## src/rtl/rvc_pkg.sv

```systemverilog
// Constants shared by the RVC compressor, packer and the core's expander.
package rvc_pkg;

  localparam logic [6:0] OP_IMM = 7'b0010011;
  localparam logic [6:0] OP     = 7'b0110011;
  localparam logic [6:0] LOAD   = 7'b0000011;
  localparam logic [6:0] STORE  = 7'b0100011;
  localparam logic [6:0] SYSTEM = 7'b1110011;

  localparam logic [1:0] C_Q0 = 2'b00;
  localparam logic [1:0] C_Q1 = 2'b01;
  localparam logic [1:0] C_Q2 = 2'b10;

  localparam logic [15:0] RVC_NOP    = 16'h0001;
  localparam logic [15:0] RVC_EBREAK = 16'h9002;
  localparam logic [31:0] RV_NOP     = 32'h0000_0013;
  localparam logic [31:0] RV_EBREAK  = 32'h0010_0073;

  typedef enum logic [0:0] {
    StEmpty,
    StHalf
  } pack_state_e;

  // True for x8..x15, the registers reachable through a 3-bit RVC field.
  function automatic logic is_creg(input logic [4:0] r);
    return r[4:3] == 2'b01;
  endfunction

endpackage

```

## src/rtl/rvc_compressor.sv

```systemverilog
// Combinational RV32I -> RVC mapper; first matching rule wins, otherwise no compression.
module rvc_compressor
  import rvc_pkg::*;
(
  input  logic [31:0] instr_i,
  output logic        is_compressed_o,
  output logic [15:0] cinstr_o
);

  logic [6:0]  opcode;
  logic [4:0]  rd;
  logic [4:0]  rs1;
  logic [4:0]  rs2;
  logic [2:0]  funct3;
  logic [6:0]  funct7;
  logic [11:0] imm_i;
  logic [11:0] imm_s;
  logic        imm_i_small;
  logic        lw_off_ok;
  logic        sw_off_ok;
  logic        alu_ok;
  logic [1:0]  alu_f2;

  assign opcode = instr_i[6:0];
  assign rd     = instr_i[11:7];
  assign funct3 = instr_i[14:12];
  assign rs1    = instr_i[19:15];
  assign rs2    = instr_i[24:20];
  assign funct7 = instr_i[31:25];
  assign imm_i  = instr_i[31:20];
  assign imm_s  = {instr_i[31:25], instr_i[11:7]};

  // Fits a 6-bit signed immediate when bits [11:5] are all sign copies.
  assign imm_i_small = (&imm_i[11:5]) | ~(|imm_i[11:5]);
  assign lw_off_ok   = (imm_i[11:8] == 4'h0) && (imm_i[1:0] == 2'b00);
  assign sw_off_ok   = (imm_s[11:8] == 4'h0) && (imm_s[1:0] == 2'b00);

  always_comb begin
    alu_ok = 1'b0;
    alu_f2 = 2'b00;
    if (opcode == OP && rd == rs1 && is_creg(rd) && is_creg(rs2)) begin
      if (funct7 == 7'b0100000 && funct3 == 3'b000) begin
        alu_ok = 1'b1;
        alu_f2 = 2'b00;
      end else if (funct7 == 7'b0000000) begin
        unique case (funct3)
          3'b100:  begin alu_ok = 1'b1; alu_f2 = 2'b01; end
          3'b110:  begin alu_ok = 1'b1; alu_f2 = 2'b10; end
          3'b111:  begin alu_ok = 1'b1; alu_f2 = 2'b11; end
          default: alu_ok = 1'b0;
        endcase
      end
    end
  end

  always_comb begin
    is_compressed_o = 1'b1;
    cinstr_o        = 16'h0000;
    if (instr_i == RV_NOP) begin
      cinstr_o = RVC_NOP;
    end else if (opcode == OP_IMM && funct3 == 3'b000 && rd == rs1 && rd != 5'd0 &&
                 imm_i != 12'd0 && imm_i_small) begin
      cinstr_o = {3'b000, imm_i[5], rd, imm_i[4:0], C_Q1};
    end else if (opcode == OP_IMM && funct3 == 3'b000 && rs1 == 5'd0 && rd != 5'd0 &&
                 imm_i_small) begin
      cinstr_o = {3'b010, imm_i[5], rd, imm_i[4:0], C_Q1};
    end else if (opcode == OP && funct3 == 3'b000 && funct7 == 7'd0 && rs1 == 5'd0 &&
                 rd != 5'd0 && rs2 != 5'd0) begin
      cinstr_o = {3'b100, 1'b0, rd, rs2, C_Q2};
    end else if (opcode == OP && funct3 == 3'b000 && funct7 == 7'd0 && rd == rs1 &&
                 rd != 5'd0 && rs2 != 5'd0) begin
      cinstr_o = {3'b100, 1'b1, rd, rs2, C_Q2};
    end else if (alu_ok) begin
      cinstr_o = {3'b100, 1'b0, 2'b11, rd[2:0], alu_f2, rs2[2:0], C_Q1};
    end else if (opcode == LOAD && funct3 == 3'b010 && rs1 == 5'd2 && rd != 5'd0 &&
                 lw_off_ok) begin
      cinstr_o = {3'b010, imm_i[5], rd, imm_i[4:2], imm_i[7:6], C_Q2};
    end else if (opcode == STORE && funct3 == 3'b010 && rs1 == 5'd2 && sw_off_ok) begin
      cinstr_o = {3'b110, imm_s[5:2], imm_s[7:6], rs2, C_Q2};
    end else if (opcode == SYSTEM && instr_i == RV_EBREAK) begin
      cinstr_o = RVC_EBREAK;
    end else begin
      is_compressed_o = 1'b0;
    end
  end

endmodule

```

## src/rtl/compressed_instruction_packer.sv

```systemverilog
// Compresses an RV32I stream where possible and packs 16/32-bit results into 32-bit words.
module compressed_instruction_packer
  import rvc_pkg::*;
#(
  parameter int unsigned COUNT_WIDTH = 16
) (
  input  logic                   clk,
  input  logic                   reset,
  input  logic                   in_valid,
  output logic                   in_ready,
  input  logic [31:0]            in_instruction,
  input  logic                   flush,
  output logic                   flush_done,
  output logic                   out_valid,
  input  logic                   out_ready,
  output logic [31:0]            out_word,
  output logic [COUNT_WIDTH-1:0] compressed_count,
  output logic [COUNT_WIDTH-1:0] total_count
);

  pack_state_e            state_q, state_d;
  logic [15:0]            hold_q, hold_d;
  logic [31:0]            out_word_q, out_word_d;
  logic                   out_valid_q, out_valid_d;
  logic                   flush_done_q, flush_done_d;
  logic [COUNT_WIDTH-1:0] comp_cnt_q, comp_cnt_d;
  logic [COUNT_WIDTH-1:0] total_cnt_q, total_cnt_d;

  logic        is_comp;
  logic [15:0] cinstr;
  logic        accept;
  logic        flush_go;

  rvc_compressor u_compressor (
    .instr_i         (in_instruction),
    .is_compressed_o (is_comp),
    .cinstr_o        (cinstr)
  );

  assign in_ready = !out_valid_q || out_ready;
  assign accept   = in_valid && in_ready;
  // Instructions win over flush; flush only acts on an idle input cycle.
  assign flush_go = !in_valid && flush && in_ready;

  always_comb begin
    state_d      = state_q;
    hold_d       = hold_q;
    out_word_d   = out_word_q;
    out_valid_d  = out_valid_q && !out_ready;
    flush_done_d = 1'b0;
    comp_cnt_d   = comp_cnt_q;
    total_cnt_d  = total_cnt_q;

    if (accept) begin
      total_cnt_d = total_cnt_q + COUNT_WIDTH'(1);
      if (is_comp) begin
        comp_cnt_d = comp_cnt_q + COUNT_WIDTH'(1);
      end
      unique case (state_q)
        StEmpty: begin
          if (is_comp) begin
            hold_d  = cinstr;
            state_d = StHalf;
          end else begin
            out_word_d  = in_instruction;
            out_valid_d = 1'b1;
          end
        end
        StHalf: begin
          out_valid_d = 1'b1;
          if (is_comp) begin
            out_word_d = {cinstr, hold_q};
            state_d    = StEmpty;
          end else begin
            out_word_d = {in_instruction[15:0], hold_q};
            hold_d     = in_instruction[31:16];
          end
        end
      endcase
    end else if (flush_go) begin
      flush_done_d = 1'b1;
      if (state_q == StHalf) begin
        out_word_d  = {RVC_NOP, hold_q};
        out_valid_d = 1'b1;
        state_d     = StEmpty;
      end
    end
  end

  always_ff @(posedge clk or posedge reset) begin
    if (reset) begin
      state_q      <= StEmpty;
      hold_q       <= 16'h0000;
      out_word_q   <= 32'h0000_0000;
      out_valid_q  <= 1'b0;
      flush_done_q <= 1'b0;
      comp_cnt_q   <= '0;
      total_cnt_q  <= '0;
    end else begin
      state_q      <= state_d;
      hold_q       <= hold_d;
      out_word_q   <= out_word_d;
      out_valid_q  <= out_valid_d;
      flush_done_q <= flush_done_d;
      comp_cnt_q   <= comp_cnt_d;
      total_cnt_q  <= total_cnt_d;
    end
  end

  assign out_word         = out_word_q;
  assign out_valid        = out_valid_q;
  assign flush_done       = flush_done_q;
  assign compressed_count = comp_cnt_q;
  assign total_count      = total_cnt_q;

endmodule

```

## config.mk

```make
export PLATFORM = asap7
export DESIGN_NAME = compressed_instruction_packer
export DESIGN_NICKNAME = d
export VERILOG_FILES = /design/src/rtl/rvc_pkg.sv /design/src/rtl/rvc_compressor.sv /design/src/rtl/compressed_instruction_packer.sv
export SDC_FILE = /design/constraint.sdc
export NUM_CORES = 1
export LEC_CHECK = 0
export ABC_CLOCK_PERIOD_IN_PS = 580
export BUFFER_PORTS_ARGS = -buffer_cell BUFx2_ASAP7_75t_R
export CORE_UTILIZATION = 30
export CORNER = WC
export CTS_BUF_LIST = BUFx16f_ASAP7_75t_R
export DETAILED_ROUTE_END_ITERATION = 16
export HOLD_SLACK_MARGIN = 10.0
export PLACE_DENSITY = 0.62
export SETUP_SLACK_MARGIN = 20.0
export SLEW_MARGIN = 20
export SYNTH_ARGS = -nofsm -noshare
export SYNTH_HDL_FRONTEND = slang
export SYNTH_SLANG_ARGS = --single-unit
```

## constraint.sdc

```tcl
# times in ps, capacitances in fF
create_clock -name clk -period 580 [get_ports clk]
set_clock_uncertainty 5 [all_clocks]
set_input_delay 87 -clock clk [delete_from_list [all_inputs] [get_ports clk]]
set_output_delay 87 -clock clk [all_outputs]
set_load 3 [all_outputs]
```

## asap7_excerpts/config.mk

```make
# Some lines of asap7/config.mk
# The design's config.mk overrides what is set with ?=.
export DONT_USE_CELLS          = *x1p*_ASAP7* *xp*_ASAP7*
export DONT_USE_CELLS          += SDF* ICG*
export IO_PLACER_H             ?= M4
export IO_PLACER_V             ?= M5
export MIN_ROUTING_LAYER       ?= M2
export MIN_CLK_ROUTING_LAYER   ?= M4
export MAX_ROUTING_LAYER       ?= M7
```

## asap7_excerpts/tech.lef

```lef
# Some lines of asap7/lef/asap7_tech_1x_201209.lef
LAYER M1
  TYPE ROUTING ;
  DIRECTION VERTICAL ;
  PITCH 0.036 ;
  WIDTH 0.018 ;
END M1
LAYER M2
  TYPE ROUTING ;
  DIRECTION HORIZONTAL ;
  WIDTH 0.018 ;
  PITCH 0.045 0.036 ;
END M2
LAYER M3
  TYPE ROUTING ;
  DIRECTION VERTICAL ;
  PITCH 0.036 ;
  WIDTH 0.018 ;
END M3
LAYER M4
  TYPE ROUTING ;
  DIRECTION HORIZONTAL ;
  PITCH 0.048 ;
  WIDTH 0.024 ;
END M4
LAYER M5
  TYPE ROUTING ;
  DIRECTION VERTICAL ;
  PITCH 0.048 ;
  WIDTH 0.024 ;
END M5
LAYER M6
  TYPE ROUTING ;
  DIRECTION HORIZONTAL ;
  PITCH 0.064 ;
  WIDTH 0.032 ;
END M6
LAYER M7
  TYPE ROUTING ;
  DIRECTION VERTICAL ;
  PITCH 0.064 ;
  WIDTH 0.032 ;
  TYPE ROUTING ;
  DIRECTION VERTICAL ;
END M7
# Some lines of asap7/lef/asap7sc7p5t_28_R_1x_220121a.lef
SITE asap7sc7p5t
  CLASS CORE ;
  SIZE 0.054 BY 0.270 ;
END asap7sc7p5t
```

## asap7_excerpts/setRC.tcl

```tcl
# Some lines of asap7/setRC.tcl
# Resistance in kohm and capacitance in fF, per um of wire. Final timing uses extracted values instead.
set_layer_rc -layer M2 -resistance 4.62311E-02 -capacitance 1.84542E-01
set_layer_rc -layer M3 -resistance 3.63251E-02 -capacitance 1.53955E-01
set_layer_rc -layer M4 -resistance 2.03083E-02 -capacitance 1.89434E-01
set_layer_rc -layer M5 -resistance 1.93005E-02 -capacitance 1.71593E-01
set_layer_rc -layer M6 -resistance 1.18619E-02 -capacitance 1.76146E-01
set_layer_rc -layer M7 -resistance 1.25311E-02 -capacitance 1.47030E-01
set_wire_rc -signal -resistance 3.23151E-02 -capacitance 1.73323E-01
set_wire_rc -clock -resistance 5.13971E-02 -capacitance 1.44549E-01
```

## asap7_excerpts/cells.lib

```liberty
/* Excerpt of the cell library that the flow read, with its values unchanged. Cells: for some kinds
   of gate, the type with the most instances after synthesis (run 1). Some cells of the worst setup
   path after synthesis (run 1) are included. Some of that path's arcs have their delay table, with
   only the index points near the path's slews and loads. Of an arc's conditions, only those that
   set its delay on the path are kept. All files have the units and conditions of the first.
   Everything else is left out. */
/* asap7/lib/NLDM/asap7sc7p5t_AO_RVT_SS_nldm_211120.lib.gz */
library (asap7sc7p5t_AO_RVT_SS_nldm_211120) {
  delay_model : table_lookup;
  capacitive_load_unit (1,ff);
  leakage_power_unit : "1pW";
  time_unit : "1ps";
  voltage_unit : "1V";
  nom_temperature : 100;
  nom_voltage : 0.63;
  operating_conditions (PVT_0P63V_100C) {
    process : 1;
    temperature : 100;
    voltage : 0.63;
  }
  cell (AO21x1_ASAP7_75t_R) {
    area : 0.08748;
    leakage_power () {
      value : 1595.57;
    }
    pin (Y) {
      direction : output;
      function : "(A1 * A2) + (B)";
    }
    pin (A1) {
      direction : input;
      capacitance : 0.514506;
      rise_capacitance : 0.514506;
      fall_capacitance : 0.50706;
    }
    pin (A2) {
      direction : input;
      capacitance : 0.528252;
      rise_capacitance : 0.528014;
      fall_capacitance : 0.528252;
    }
    pin (B) {
      direction : input;
      capacitance : 0.529141;
      rise_capacitance : 0.525341;
      fall_capacitance : 0.529141;
    }
  }
}
/* asap7/lib/NLDM/asap7sc7p5t_INVBUF_RVT_SS_nldm_220122.lib.gz */
library (asap7sc7p5t_INVBUF_RVT_SS_nldm_211120) {
  lu_table_template (delay_template_7x7_x1) {
    variable_1 : input_net_transition;
    variable_2 : total_output_net_capacitance;
  }
  cell (BUFx3_ASAP7_75t_R) {
    area : 0.08748;
    pin (Y) {
      direction : output;
      function : "A";
      timing () {
        related_pin : "A";
        timing_sense : positive_unate;
        timing_type : combinational;
        cell_fall (delay_template_7x7_x1) {
          index_1 ("5, 10");
          index_2 ("2.88, 5.76");
          values ( \
            "28.1881, 33.8516", \
            "29.8185, 35.4588" \
          );
        }
      }
    }
    pin (A) {
      direction : input;
      capacitance : 0.587707;
      rise_capacitance : 0.587656;
      fall_capacitance : 0.587707;
    }
  }
  cell (INVx1_ASAP7_75t_R) {
    area : 0.04374;
    leakage_power () {
      value : 707.158;
    }
    pin (Y) {
      direction : output;
      function : "!A";
    }
    pin (A) {
      direction : input;
      capacitance : 0.578766;
      rise_capacitance : 0.578766;
      fall_capacitance : 0.578112;
    }
  }
}
/* asap7/lib/NLDM/asap7sc7p5t_OA_RVT_SS_nldm_211120.lib.gz */
library (asap7sc7p5t_OA_RVT_SS_nldm_211120) {
  cell (OA21x2_ASAP7_75t_R) {
    area : 0.10206;
    leakage_power () {
      value : 2495.68;
    }
    pin (Y) {
      direction : output;
      function : "(A1 * B) + (A2 * B)";
    }
    pin (A1) {
      direction : input;
      capacitance : 0.513005;
      rise_capacitance : 0.508331;
      fall_capacitance : 0.513005;
    }
    pin (A2) {
      direction : input;
      capacitance : 0.542924;
      rise_capacitance : 0.542924;
      fall_capacitance : 0.542145;
    }
    pin (B) {
      direction : input;
      capacitance : 0.531608;
      rise_capacitance : 0.531608;
      fall_capacitance : 0.525547;
    }
  }
}
/* asap7/lib/NLDM/asap7sc7p5t_SEQ_RVT_SS_nldm_220123.lib */
library (asap7sc7p5t_SEQ_RVT_SS_nldm_220123) {
  cell (DFFASRHQNx1_ASAP7_75t_R) {
    area : 0.37908;
    leakage_power () {
      value : 4004.39;
    }
    pin (QN) {
      direction : output;
      function : "IQN";
    }
    pin (CLK) {
      direction : input;
      capacitance : 0.433982;
      rise_capacitance : 0.433982;
      fall_capacitance : 0.433396;
    }
    pin (D) {
      direction : input;
      capacitance : 0.527811;
      rise_capacitance : 0.527811;
      fall_capacitance : 0.521693;
    }
    pin (RESETN) {
      direction : input;
      capacitance : 0.704025;
      rise_capacitance : 0.704025;
      fall_capacitance : 0.701066;
    }
    pin (SETN) {
      direction : input;
      capacitance : 1.02641;
      rise_capacitance : 1.02641;
      fall_capacitance : 1.0259;
    }
    ff (IQN,IQNN) {
      clear : "!SETN";
      clocked_on : "CLK";
      next_state : "!D";
      preset : "!RESETN";
    }
  }
}
/* asap7/lib/NLDM/asap7sc7p5t_SIMPLE_RVT_SS_nldm_211120.lib.gz */
library (asap7sc7p5t_SIMPLE_RVT_SS_nldm_211120) {
  lu_table_template (delay_template_7x7_x1) {
    variable_1 : input_net_transition;
    variable_2 : total_output_net_capacitance;
  }
  cell (AND5x1_ASAP7_75t_R) {
    area : 0.11664;
    pin (Y) {
      direction : output;
      function : "(A * B * C * D * E)";
      timing () {
        related_pin : "E";
        timing_sense : positive_unate;
        timing_type : combinational;
        cell_rise (delay_template_7x7_x1) {
          index_1 ("20, 40, 80");
          index_2 ("5.76, 11.52, 23.04");
          values ( \
            "94.8604, 132.645, 206.566", \
            "98.1136, 135.908, 209.819", \
            "103.575, 141.381, 215.307" \
          );
        }
      }
    }
    pin (A) {
      direction : input;
      capacitance : 0.481024;
      rise_capacitance : 0.479277;
      fall_capacitance : 0.481024;
    }
    pin (B) {
      direction : input;
      capacitance : 0.433086;
      rise_capacitance : 0.433086;
      fall_capacitance : 0.423627;
    }
    pin (C) {
      direction : input;
      capacitance : 0.431762;
      rise_capacitance : 0.431762;
      fall_capacitance : 0.420615;
    }
    pin (D) {
      direction : input;
      capacitance : 0.431474;
      rise_capacitance : 0.431474;
      fall_capacitance : 0.420947;
    }
    pin (E) {
      direction : input;
      capacitance : 0.469494;
      rise_capacitance : 0.469494;
      fall_capacitance : 0.456673;
    }
  }
  cell (NAND2x1_ASAP7_75t_R) {
    area : 0.08748;
    leakage_power () {
      value : 1019.9;
    }
    pin (Y) {
      direction : output;
      function : "(!A) + (!B)";
    }
    pin (A) {
      direction : input;
      capacitance : 0.924899;
      rise_capacitance : 0.924899;
      fall_capacitance : 0.89242;
    }
    pin (B) {
      direction : input;
      capacitance : 0.924444;
      rise_capacitance : 0.924352;
      fall_capacitance : 0.924444;
    }
  }
  cell (OR3x2_ASAP7_75t_R) {
    area : 0.10206;
    pin (Y) {
      direction : output;
      function : "(A) + (B) + (C)";
      timing () {
        related_pin : "B";
        timing_sense : positive_unate;
        timing_type : combinational;
        cell_rise (delay_template_7x7_x1) {
          index_1 ("20, 40, 80");
          index_2 ("1.44, 2.88, 5.76, 11.52");
          values ( \
            "28.1141, 33.2591, 42.8386, 61.5047", \
            "34.8004, 39.9658, 49.5335, 68.211", \
            "44.31, 49.6484, 59.251, 78.0379" \
          );
        }
      }
    }
    pin (A) {
      direction : input;
      capacitance : 0.54974;
      rise_capacitance : 0.54974;
      fall_capacitance : 0.548778;
    }
    pin (B) {
      direction : input;
      capacitance : 0.50876;
      rise_capacitance : 0.501622;
      fall_capacitance : 0.50876;
    }
    pin (C) {
      direction : input;
      capacitance : 0.538296;
      rise_capacitance : 0.529822;
      fall_capacitance : 0.538296;
    }
  }
  cell (XNOR2x2_ASAP7_75t_R) {
    area : 0.16038;
    pin (Y) {
      direction : output;
      function : "(A * B) + (!A * !B)";
      timing () {
        related_pin : "B";
        timing_sense : positive_unate;
        timing_type : combinational;
        when : "A";
        cell_rise (delay_template_7x7_x1) {
          index_1 ("20, 40");
          index_2 ("1.44, 2.88, 5.76");
          values ( \
            "36.9733, 42.9081, 53.1802", \
            "43.8652, 49.7639, 60.0391" \
          );
        }
      }
    }
    pin (A) {
      direction : input;
      capacitance : 0.902191;
      rise_capacitance : 0.901377;
      fall_capacitance : 0.902191;
    }
    pin (B) {
      direction : input;
      capacitance : 0.858791;
      rise_capacitance : 0.858791;
      fall_capacitance : 0.773648;
    }
  }
}
```

Word level (Yosys, flattened, before mapping)
Cells that the tools add are included.
{ "op_classes": {"n_bitwise": 3, "reduce_logical": 55, "eq_ne": 19, "add_sub_neg": 2, "muxes": 47} }
{ "ops": {"columns": ["op", "n"], "rows": [
  ["16-bit 2-to-1 mux", 11],
  ["32-bit 2-to-1 mux", 5],
  ["32-bit one-hot mux with 2 select lines", 1],
  ["1-bit logical AND", 34],
  ["16-bit by 1-bit adder with 16-bit output, second input constant", 2],
  ["32-bit by 21-bit equality test with 1-bit output, second input constant", 1],
  ["32-bit by 5-bit equality test with 1-bit output, second input constant", 1],
  ["16-bit one-hot mux with 2 select lines", 1],
  ["1-bit 2-to-1 mux", 23],
  ["7-bit by 6-bit equality test with 1-bit output, second input constant", 3],
  ["12-bit nonzero test", 1],
  ["5-bit nonzero test", 2],
  ["3-bit equality test, second input constant", 3],
  ["7-bit by 2-bit equality test with 1-bit output, second input constant", 1],
  ["7-bit by 5-bit equality test with 1-bit output, second input constant", 1],
  ["7-bit equality test, second input constant", 1],
  ["7-bit logical NOT", 1],
  ["7-bit AND reduction", 1],
  ["7-bit OR reduction", 1],
  ["2-bit 2-to-1 mux", 3],
  ["2-bit one-hot mux with 3 select lines", 1],
  ["3-bit AND reduction", 2],
  ["5-bit by 2-bit equality test with 1-bit output, second input constant", 1],
  ["5-bit equality test", 1],
  ["other kinds (16)", 24]
]} }
{ "word_totals": {"out_inout_bits": 67, "register_bits": 83, "inputBits": 37, "word_cells": 133} }

Logic depth before layout (Yosys ltp)
Gate-level depths: netlist (run 1).
{ "depth": {"depth_word": 15, "ltp_mapped": 11, "mapped_depth_nobuf": 8} }

Cells and area by module
A second synthesis (run 1) with hierarchy kept.
{ "hier_totals": {"hier_cells": 588, "area_unflattened_um2": 78.193} }
{ "by_module_without_submodules": {"columns": ["module", "cells_each", "seq_area_each_um2", "instances", "area_per_inst_um2"], "rows": [
  ["compressed_instruction_packer", 480, 31.464, 1, 67.491],
  ["rvc_compressor", 108, 0.000, 1, 10.702]
]} }

Worst setup path after synthesis (run 1)
OpenSTA, ideal clock, no wires.
{ "synth_timing": {"path_kind": "input port to flip-flop", "from": "input in_instruction[29]", "to": "register comp_cnt_q[13] (netlist: compressed_count[13])", "path_slack_ps": -3.0, "n_path_buf": 1, "setup_time_ps": 34.3, "t_arrival_ps": 543.7, "required_ps": 540.7, "stages": 9, "path_cell_list": "BUFx3 OR3x1 NOR2x1 AND5x1 AO221x1 OR3x2 AND3x2 AND5x1 XNOR2x2"} }
{ "synth_between": {"elab_chain_cells": 12, "elab_cells_between_ends": 39, "classes_between": "eq/ne (3); mux (12); bitwise (2); reduce/logical (22)"} }
{ "synth_lines": {"columns": ["element", "line", "text"], "rows": [
  ["start, declared", "compressed_instruction_packer.sv:11", "input logic [31:0] in_instruction,"],
  ["32-bit by 21-bit equality test with 1-bit output or 4-bit logical NOT (tied branches)", "rvc_compressor.sv:80, rvc_compressor.sv:35, rvc_compressor.sv:36", null],
  ["1-bit logical AND, on equally long branches", "rvc_compressor.sv:80, rvc_compressor.sv:36", null],
  ["1-bit 2-to-1 mux or 1-bit logical AND (tied branches)", "rvc_compressor.sv:80, rvc_compressor.sv:78", null],
  ["1-bit 2-to-1 mux", "rvc_compressor.sv:78", "end else if (opcode == STORE && funct3 == 3'b010 && rs1 == 5'd2 && sw_off_ok) begin"],
  ["1-bit 2-to-1 mux", "rvc_compressor.sv:75", "end else if (opcode == LOAD && funct3 == 3'b010 && rs1 == 5'd2 && rd != 5'd0 &&"],
  ["1-bit 2-to-1 mux", "rvc_compressor.sv:73", "end else if (alu_ok) begin"],
  ["1-bit 2-to-1 mux", "rvc_compressor.sv:70", "end else if (opcode == OP && funct3 == 3'b000 && funct7 == 7'd0 && rd == rs1 &&"],
  ["1-bit 2-to-1 mux", "rvc_compressor.sv:67", "end else if (opcode == OP && funct3 == 3'b000 && funct7 == 7'd0 && rs1 == 5'd0 &&"],
  ["1-bit 2-to-1 mux", "rvc_compressor.sv:64", "end else if (opcode == OP_IMM && funct3 == 3'b000 && rs1 == 5'd0 && rd != 5'd0 &&"],
  ["1-bit 2-to-1 mux", "rvc_compressor.sv:61", "end else if (opcode == OP_IMM && funct3 == 3'b000 && rd == rs1 && rd != 5'd0 &&"],
  ["1-bit 2-to-1 mux (*)", "rvc_compressor.sv:59", "if (instr_i == RV_NOP) begin"],
  ["2-bit AND reduction (no source line) (*)", null, null],
  ["end signal, assigned", "compressed_instruction_packer.sv:105", "comp_cnt_q <= comp_cnt_d;"],
  ["end, declared", "compressed_instruction_packer.sv:26", "logic [COUNT_WIDTH-1:0] comp_cnt_q, comp_cnt_d;"]
]} }
Mark *: on every way between the ends. The rest lies on a longest branch, timed or not.
A chain may end at the register's enable or synchronous reset.

Final worst setup path (run 1)
{ "layout_timing": {"from": "input in_instruction[28]", "to": "register comp_cnt_q[3] (netlist: compressed_count[3])"} }
Same word-level chain as after synthesis.

Use of the excerpt's cells after synthesis (run 1)
{ "synth_cells_by_type": {"columns": ["cell_type", "n", "total_area_um2"], "rows": [
  ["INVx1", 89, 3.893],
  ["DFFASRHQNx1", 83, 31.464],
  ["AO21x1", 36, 3.149],
  ["NAND2x1", 35, 3.062],
  ["OA21x2", 33, 3.368],
  ["XNOR2x2", 28, 4.491],
  ["AND5x1", 9, 1.050],
  ["BUFx3", 6, 0.525],
  ["OR3x2", 1, 0.102],
  ["types not in the excerpt (32)", 267, 28.693],
  ["all cells", 587, 79.796]
]} }

Worst setup path after synthesis (run 1), arc by arc
OpenSTA, ideal clock, no wires.
{ "synth_path_start": {"path_kind": "input port to flip-flop", "port_arrival_ps": 87.0} }
{ "synth_path_arcs": {"columns": ["cell_type", "pins", "edge_in_out", "in_slew_ps", "fanout", "load_fF", "arc_delay_ps"], "rows": [
  ["BUFx3", "A->Y", "fall->fall", 0.0, 7, 5.02, 30.8],
  ["OR3x1", "A->Y", "fall->fall", 24.1, 6, 3.74, 63.5],
  ["NOR2x1", "B->Y", "fall->rise", 47.9, 8, 3.71, 44.5],
  ["AND5x1", "B->Y", "rise->rise", 64.3, 2, 0.89, 68.5],
  ["AO221x1", "A2->Y", "rise->rise", 28.5, 2, 1.66, 51.0],
  ["OR3x2", "B->Y", "rise->rise", 34.1, 5, 2.98, 38.3],
  ["AND3x2", "B->Y", "rise->rise", 26.7, 7, 4.24, 57.8],
  ["AND5x1", "E->Y", "rise->rise", 42.3, 1, 0.86, 66.3],
  ["XNOR2x2", "B->Y", "rise->rise", 28.1, 1, 0.53, 36.0]
]} }
{ "synth_capture": {"t_arrival_ps": 543.7, "required_ps": 540.7, "path_slack_ps": -3.0} }

==> results of run 1 <==
[what timing repair did]
| action | 4_1_cts | 5_1_grt |
|---|---|---|
| hold buffers | 0 | 0 |
| setup buffers | 0 | 1 |
| setup endpoints to repair | 0 | 3 |
| resized for setup | 0 | 1 |
[Yosys cell counts (16+ instances only)]
cell | count | area (um^2)
OA21x2 | 33 | 3.37
AO21x1 | 36 | 3.15
NAND2x1 | 35 | 3.06
AND2x2 | 29 | 2.54
AND4x1 | 16 | 1.63
BUFx2 | 21 | 1.53
OA211x2 | 24 | 2.80
INVx1 | 89 | 3.89
NOR2x1 | 23 | 2.01
AND3x1 | 17 | 1.49
AOI21x1 | 17 | 1.98
XNOR2x2 | 28 | 4.49
DFFASRHQNx1 | 83 | 31.5
OR4x1 | 19 | 1.94
[power groups by stage]
| stage | Clock [mW] | Combinational [mW] | Sequential (mW) |
|---|---|---|---|
| after floorplan | 0 | 0.106 | 0.179 |
| after global placement | 0 | 0.147 | 0.182 |
| after detailed placement | 0 | 0.148 | 0.183 |
| after CTS | 0.153 | 0.148 | 0.181 |
| after global routing | 0.158 | 0.155 | 0.183 |
| final | 0.152 | 0.147 | 0.180 |
[how the worst max path moves through the flow]
stage	startpoint	end	slack, ps	cells after the start
4_1_cts	out_valid	total_count[14]	27	9
5_1_grt	in_instruction[28]	compressed_count[3]	22	10
3_3_place_gp	in_instruction[28]	compressed_count[3]	-28	10
2_1_floorplan	in_instruction[8]	compressed_count[13]	12	8
6_report	in_instruction[28]	compressed_count[3]	34	10
3_5_place_dp	in_instruction[28]	compressed_count[3]	-34	10
[cells by family (layout without fill, tap and decap cells)]
group / count (synthesis) / count (layout) / share of synthesized area, %
simple gates: 201 / 201 / 24.2
buf+inv: 120 / 321 / 8.11
flops: 83 / 83 / 39.4
compound gates: 149 / 149 / 21.5
xor+xnor: 33 / 33 / 6.69
other cells: 1 / 83 / 0.0548
[sequential cells by signal (all words and copies together) (netlist names)]
name,count
out_valid,1
hold_q,16
state_q,1
total_count,16
out_word,32
compressed_count,16
flush_done,1
[layer usage]
metal	vias to the layer above	track usage, %	routed length [um]
M4	74	1.89	222
M5	0	2.23	78
M1	2532	-	-
M3	470	14.9	1030
M7	-	0	0
M6	0	0	0
M2	3710	18.6	835
[worst min-delay path, stage by stage]
cell and delay [ps]:
BUFx2 25, NAND2x1 21, NOR2x1 16
[layout make-up]
class	count	area, um^2
inverter	89	3.95
tap	120	3.50
tie	83	3.63
multi-input combinational	383	42.2
clock inverter	7	1.14
timing repair buffer	216	16.9
sequential	83	31.5
fill	1405	158
clock buffer	9	2.89
[through the flow]
stage | util [%] | setup slack, ps | setup TNS, ps | instances | power (mW)
floorplan | - | 11.5 | 0 | 669 | 0.285
global placement | 38.6 | -27.7 | -855 | 973 | 0.329
detailed placement | 38.6 | -34.4 | -988 | 973 | 0.330
CTS | 40.1 | 27.5 | 0 | 989 | 0.482
global route | 40.1 | 22.4 | 0 | 990 | 0.496
finish | 40.1 | 34.0 | 0 | 990 | 0.479
==> results_dict.tcl, run 1 <==
set metrics [dict create \
    crit_required_ps 607 \
    slowest_delay_ps 90 \
    crit_type "in2reg" \
    placed_area_um2 102 \
    ir_drop_mv 2.33 \
    async_flop_share_pct 100 \
    clock_latency_ps 68 \
    cp_top_family "simple AND/OR/NAND/NOR gates" \
    ys_warn_count 1 \
    hold_depth 3 \
    hpwl_um 1760 \
    tightest_slew_ps 192 \
    grt_usage_pct 7.69 \
    cts.path.max_buffers 2 \
    cts.sinks 83 \
    powerDensity_nw_per_um2 4530 \
    path_clk_slew_ps 19 \
    finalCritPeriodShare_pct 94.1 \
    row_count 60 \
    drc 0 \
    layout_common_cells "BUFx2 (186), INVx1 (87), DFFASRHQNx1 (83), TIEHIx1 (83), AO21x1 (36)" \
    rsz0062_at_grt "false" \
    hold_viol_final 0 \
    wirelength_um 2170 \
    numPortBuffers 103 \
    syn_area_um2 79.8 \
    synthFlopType "DFFASRHQNx1" \
    crit_path_end_kind "flip-flop" \
    grt_max_degree 52 \
    worst_path_max_delay_cell "OR4x1" \
    die_area_um2 335 \
    syn_area_per_cell_um2 0.136 \
    drt_iter0_drc 118 \
    start_util_pct 30.3 \
    die_h_um 18.3 \
    coreArea_um2 263 \
    reg2reg_depth 9 \
    maxSlewHeadroom_pct 40.1 \
    leakage_nw 1180 \
    final_common_cell "BUFx2" \
    crit_fanout 6 \
    vias 6786 \
    hold_slack_ps 57.4 \
    vias_per_cell 6.85 \
    p_int_uw 321 \
    min_period_ps 546 \
    drive_gt1_share_pct 43.4 \
    syn2layout_area_growth_pct 32.5 \
    setup_viol 0 \
    chipWidth_um 18.3 \
    combPwrFrac_pct 30.7 \
    synth_seq_area_share_pct 39.4 \
    drt_pass1_iterations 5 \
    htreeDepth 3 \
    nets 902 \
    io_pins 104 \
    r2r_start "out_valid" \
    grt_pass1_wl_um 3340 \
    min_from "flush" \
    design_area_um2 106 \
    grt_pass1_vias 6134 \
    p_seq_share_pct 37.6 \
    reg2reg_to "total_count[14]" \
    antennaDiodeCount 0 \
    overflow 0 \
    fmax_mhz 1830 \
    cap_violations 0 \
    arrival_ps 573 \
    path_cells "BUFx2 > OR4x1 > OR5x1 > NOR3x1 > AO33x2 > NOR3x1 > OR4x1 > BUFx2 > NOR2x1 > XNOR2x2" \
    path_buf_inv 2 \
    yosysUniqueCellTypes 41 \
    cts_buffers 9 \
    worstSetupStartpointType "primary input" \
    outcome "completed" \
    routedWlPerCell_um 2.19 \
    cts_tree "built" \
    routabilityCongestion 0.606 \
    min_to "flush_done" \
    r2r_setup_slack_ps 38 \
    postRouteAntennaNets 0 \
    p_sw_uw 157 \
    swShare_pct 32.8 \
    syn_inst 587 \
    synth-seq-cells 83 \
    clkPwrFrac_pct 31.7 \
    slew_viol_final 0 \
    cts_root_buf "BUFx16f" \
    hold_path.class "in2reg" \
]
No activity file was read; power rests on OpenSTA's default activity.
==> inputs of run 2 (changes only) <==
Settings changed: CTS_BUF_LIST BUFx16f_ASAP7_75t_R to BUFx4_ASAP7_75t_R BUFx8_ASAP7_75t_R, CTS_CLUSTER_SIZE from default to 40.
==> results_dict.tcl, run 2 (synthesis results as in run 1) <==
set metrics [dict create \
    fmax_mhz 1830 \
    row_count 60 \
    overflow 0 \
    setup_viol 0 \
    cts_tree "built" \
    largest_register_ffs 32 \
    routabilityCongestion 0.606 \
    crit_type "reg2reg" \
    hold_viol_final 0 \
    ctsResizeCount 0 \
    finalCritPeriodShare_pct 94.3 \
    outcome "completed" \
    leakage_nw 1130 \
    grt_max_degree 52 \
    placed_area_um2 102 \
    hold_path.class "in2async" \
    htreeDepth 3 \
    fin_cells 990 \
    ir_drop_mv 1.50 \
    die_h_um 18.3 \
    chipWidth_um 18.3 \
    arrival_ps 612 \
    crit_path_end_kind "flip-flop" \
    final_common_cell "BUFx2" \
    antennaDiodeCount 0 \
    drt_iter0_drc 108 \
    nets 902 \
    cap_violations 0 \
    coreArea_um2 263 \
    drt_pass1_iterations 4 \
    cts_root_buf "BUFx4" \
    worstSetupStartpointType "flip-flop" \
    slew_viol_final 0 \
    drc 0 \
    grt_pass1_vias 6144 \
    hpwl_um 1760 \
    vias_per_cell 6.83 \
    cts.path.max_buffers 2 \
    dp.cells 973 \
    finalPower_uw 407 \
    cts.sinks 83 \
    rsz0062_at_grt "false" \
    slowest_delay_ps 97 \
    powerDensity_nw_per_um2 3920 \
    crit_fanout 4 \
    path_cells "OA21x2 > NAND2x2 > OR5x1 > OR4x1 > OR2x2 > OR5x1 > BUFx2 > NOR2x1 > OA21x2" \
    wirelength_um 2160 \
    crit_required_ps 645 \
    grt_pass1_wl_um 3340 \
    grt_usage_pct 7.71 \
    cts_hold_buf 0 \
    vias 6766 \
    syn2layout_area_growth_pct 29.9 \
    die_area_um2 335 \
    maxSlewHeadroom_pct 39.6 \
    cp_top_family "simple AND/OR/NAND/NOR gates" \
    numPortBuffers 103 \
    worst_path_max_delay_cell "DFFASRHQNx1" \
    fillers 1413 \
    drive_gt1_share_pct 43.3 \
    min_period_ps 547 \
    clock_latency_ps 98 \
    tightest_slew_ps 193 \
    design_area_um2 104 \
    path_buf_inv 1 \
    start_util_pct 30.3 \
    path_clk_slew_ps 48 \
    cts_buffers 9 \
    layout_common_cells "BUFx2 (186), INVx1 (87), DFFASRHQNx1 (83), TIEHIx1 (83), AO21x1 (36)" \
    routedWlPerCell_um 2.18 \
    io_pins 104 \
    postRouteAntennaNets 0 \
]
-- run 2: final cells by class --
class | count | area (um^2) | area share, %
clock buffer | 9 | 0.919 | 0.886
clock inverter | 7 | 1.14 | 1.10
inverter | 89 | 3.95 | 3.81
multi-input combinational | 383 | 42.2 | 40.7
sequential | 83 | 31.5 | 30.3
tap | 120 | 3.50 | 3.38
tie | 83 | 3.63 | 3.50
timing repair buffer | 216 | 16.9 | 16.3
-- run 2: stage by stage --
stage          worst slack, ps  hold slack [ps]  utilization [%]  setup TNS [ps]
3_5_place_dp             -34.4             78.9             38.6            -988
5_1_grt                   21.0             13.6             39.4               0
2_1_floorplan             11.5             74.9                -               0
6_report                  32.9             16.7             39.4               0
3_3_place_gp             -27.7             78.3             38.6            -855
4_1_cts                   25.7             14.5             39.3               0
-- run 2: final timing paths --
| kind | startpoint | to | slack (ps) | cells past startpoint |
|---|---|---|---|---|
| setup / recovery | out_valid | total_count[14] | 33 | 9 |
| hold / removal | reset | total_count[15] | 17 | 2 |
| setup reg to reg | out_valid | total_count[14] | 33 | 9 |
| hold reg to reg | out_word[9] | out_word[9] | 77 | 1 |
| max in group asynchronous | reset | out_word[14] | 391 | 3 |
| min in group clk | flush | flush_done | 19 | 3 |
-- run 2: repair_timing --
item                                    CTS  global route
endpoints found under the hold margin     0             0
endpoints found under the setup margin    0             3
setup buffers                             0             1
-- run 2: metal layers --
layer  part of all wire, %  global-route usage, %  vias up  wire length, um
M1                       -                      -     2532                -
M2                      39                   18.7     3727              831
M3                      48                   14.9      428             1030
M4                     9.9                   1.82       79              213
M5                     3.8                   2.41        0               83
M6                       0                      0        0                0
M7                       0                      0        -                0
-- run 2: where the power goes --
| part | switching [mW] | internal, mW |
|---|---|---|
| clock network | 0.0527 | 0.0284 |
| logic | 0.0734 | 0.0728 |
| registers | 0.0215 | 0.157 |
-- run 2: worst reg2reg max path, stage delays in order, from the launching register on --
cell and delay [ps]:
DFFASRHQNx1 97, OA21x2 46, NAND2x2 18, OR5x1 80
OR4x1 65, OR2x2 41, OR5x1 78, BUFx2 39
NOR2x1 16, OA21x2 33
==> inputs of run 3 (changes only) <==
==> constraint.sdc (replaced) <==
# times in ps, capacitances in fF
create_clock -name clk -period 580 [get_ports clk]
set_clock_uncertainty 5 [all_clocks]
set_input_delay 58 -clock clk [delete_from_list [all_inputs] [get_ports clk]]
set_output_delay 58 -clock clk [all_outputs]
set_load 3 [all_outputs]
==> results_dict.tcl, run 3 (synthesis results as in run 1) <==
set metrics [dict create \
    r2r_setup_slack_ps 45 \
    crit_required_ps 644 \
    final_common_cell "BUFx2" \
    layout_setup_ws_ps 45.3 \
    die_h_um 18.3 \
    cts.path.max_buffers 2 \
    cap_violations 0 \
    wirelength_um 2200 \
    hold_path.class "in2reg" \
    drc 0 \
    ctsResizeCount 0 \
    fillers 1411 \
    numPortBuffers 103 \
    drt_iter0_drc 259 \
    min_to "state_q" \
    crit_type "reg2reg" \
    min_from "flush" \
    grt_pass1_wl_um 3310 \
    swShare_pct 35.9 \
    drt_pass1_iterations 4 \
    overflow 0 \
    outcome "completed" \
    tightest_slew_ps 130 \
    p_int_uw 260 \
    powerDensity_nw_per_um2 4010 \
    crit_path_end_kind "flip-flop" \
    io_pins 104 \
    pre_cts_slack_ps -15.2 \
    die_area_um2 335 \
    syn2layout_area_growth_pct 27.1 \
    chipWidth_um 18.3 \
    clkPwrFrac_pct 20.1 \
    worst_path_max_delay_cell "DFFASRHQNx1" \
    combPwrFrac_pct 36.1 \
    layout_common_cells "BUFx2 (174), INVx1 (87), DFFASRHQNx1 (83), TIEHIx1 (83), AO21x1 (36)" \
    vias_per_cell 6.90 \
    rsz0062_at_grt "false" \
    cp_top_family "simple AND/OR/NAND/NOR gates" \
    postRouteAntennaNets 0 \
    crit_fanout 4 \
    grt_pass1_vias 6014 \
    antennaDiodeCount 0 \
    reg2reg_to "total_count[14]" \
    grt_usage_pct 7.80 \
    hold_depth 4 \
    crit_cells 9 \
    path_cells "OA21x2 > NAND2x2 > OR5x1 > OR4x1 > OR2x2 > OR5x1 > BUFx3 > NOR2x1 > OA21x2" \
    row_count 60 \
    hpwl_um 1760 \
    p_sw_uw 146 \
    routedWlPerCell_um 2.27 \
    path_clk_slew_ps 40 \
    design_area_um2 101 \
    setup_viol 0 \
    r2r_start "out_valid" \
    start_util_pct 30.3 \
    grt_max_degree 62 \
    drive_gt1_share_pct 41.5 \
    p_seq_share_pct 43.8 \
    cts_root_buf "BUFx4" \
    vias 6664 \
    arrival_ps 599 \
    hold_viol_final 0 \
    coreArea_um2 263 \
    fmax_mhz 1870 \
    finalPower_uw 407 \
    reg2reg_depth 9 \
    path_buf_inv 1 \
    cts_tree "built" \
    ir_drop_mv 2.03 \
    worstSetupStartpointType "flip-flop" \
    hold_slack_ps 19.9 \
    nets 878 \
    placed_area_um2 98.2 \
    cts.sinks 83 \
    largest_register_ffs 32 \
    slew_viol_final 0 \
    maxSlewHeadroom_pct 59.4 \
    min_period_ps 535 \
    htreeDepth 3 \
    finalCritPeriodShare_pct 92.2 \
    cts_buffers 9 \
    clock_latency_ps 96 \
    slowest_delay_ps 93 \
    leakage_nw 1090 \
    routabilityCongestion 0.614 \
]
-- run 3: cell count changes in the layout (fill, tap and decap cells not counted), moves of 2 or more --
cell,delta
BUFx6f,-7
BUFx16f,+2
BUFx2,-12
INVx5,-2
INVx4,+3
BUFx3,-8
CKINVDCx5p33,-2
-- run 3: worst reg2reg max path, delay by kind of cell, from the launching register on --
kind / cells / stage delay (ps)
AO/OA/AOI/OAI: 2 / 77
flip-flops: 1 / 93
AND/OR/NAND/NOR: 6 / 298
buffers and inverters: 1 / 36
-- run 3: what timing repair did --
action	CTS	global route
pin swaps	1	2
endpoints found under the hold margin	57	2
hold buffers	4	2
setup buffers	2	1
endpoints found under the setup margin	1	2
-- run 3: power by group through the flow --
stage	Sequential, mW	Clock, mW	Combinational, mW
final	0.178	0.0817	0.147
after global routing	0.180	0.0877	0.155
after CTS	0.178	0.0834	0.147
after detailed placement	0.182	0	0.146
after global placement	0.182	0	0.145
after floorplan	0.179	0	0.105
-- run 3: worst max-delay path by stage --
| stage | start | end | slack, ps |
|---|---|---|---|
| floorplan | total_count[0] | total_count[15] | 20 |
| CTS | out_valid | total_count[14] | 28 |
| detailed placement | in_instruction[28] | compressed_count[3] | -15 |
| finish | out_valid | total_count[14] | 45 |
| global route | out_valid | total_count[14] | 30 |
| global placement | in_instruction[28] | compressed_count[3] | -6 |
-- run 3: stage by stage --
step	cells	utilization [%]	TNS, ps
detailed placement	939	37.3	-69.8
finish	966	38.5	0
CTS	961	38.2	0
global route	966	38.5	0
global placement	939	37.3	-19.3
floorplan	669	-	0
-- run 3: cell type report --
class / count / area (um^2) / share of cell area (%)
Clock buffer: 10 / 1.09 / 1.08
Clock inverter: 6 / 0.802 / 0.791
Sequential cell: 83 / 31.5 / 31.0
Inverter: 89 / 3.95 / 3.90
Timing Repair Buffer: 192 / 15.1 / 14.9
Tie cell: 83 / 3.63 / 3.58
Multi-Input combinational cell: 383 / 41.9 / 41.3
Tap cell: 120 / 3.50 / 3.45
-- run 3: layer usage --
| layer | up-vias | share of wire (%) | track usage [%] | wire length [um] |
|---|---|---|---|---|
| M1 | 2485 | - | - | - |
| M2 | 3631 | 39 | 18.8 | 852 |
| M6 | 0 | 0 | 0 | 0 |
| M5 | 0 | 3.4 | 2.33 | 75 |
| M4 | 72 | 12 | 2.54 | 253 |
| M3 | 476 | 46 | 14.7 | 1020 |
| M7 | - | 0 | 0 | 0 |
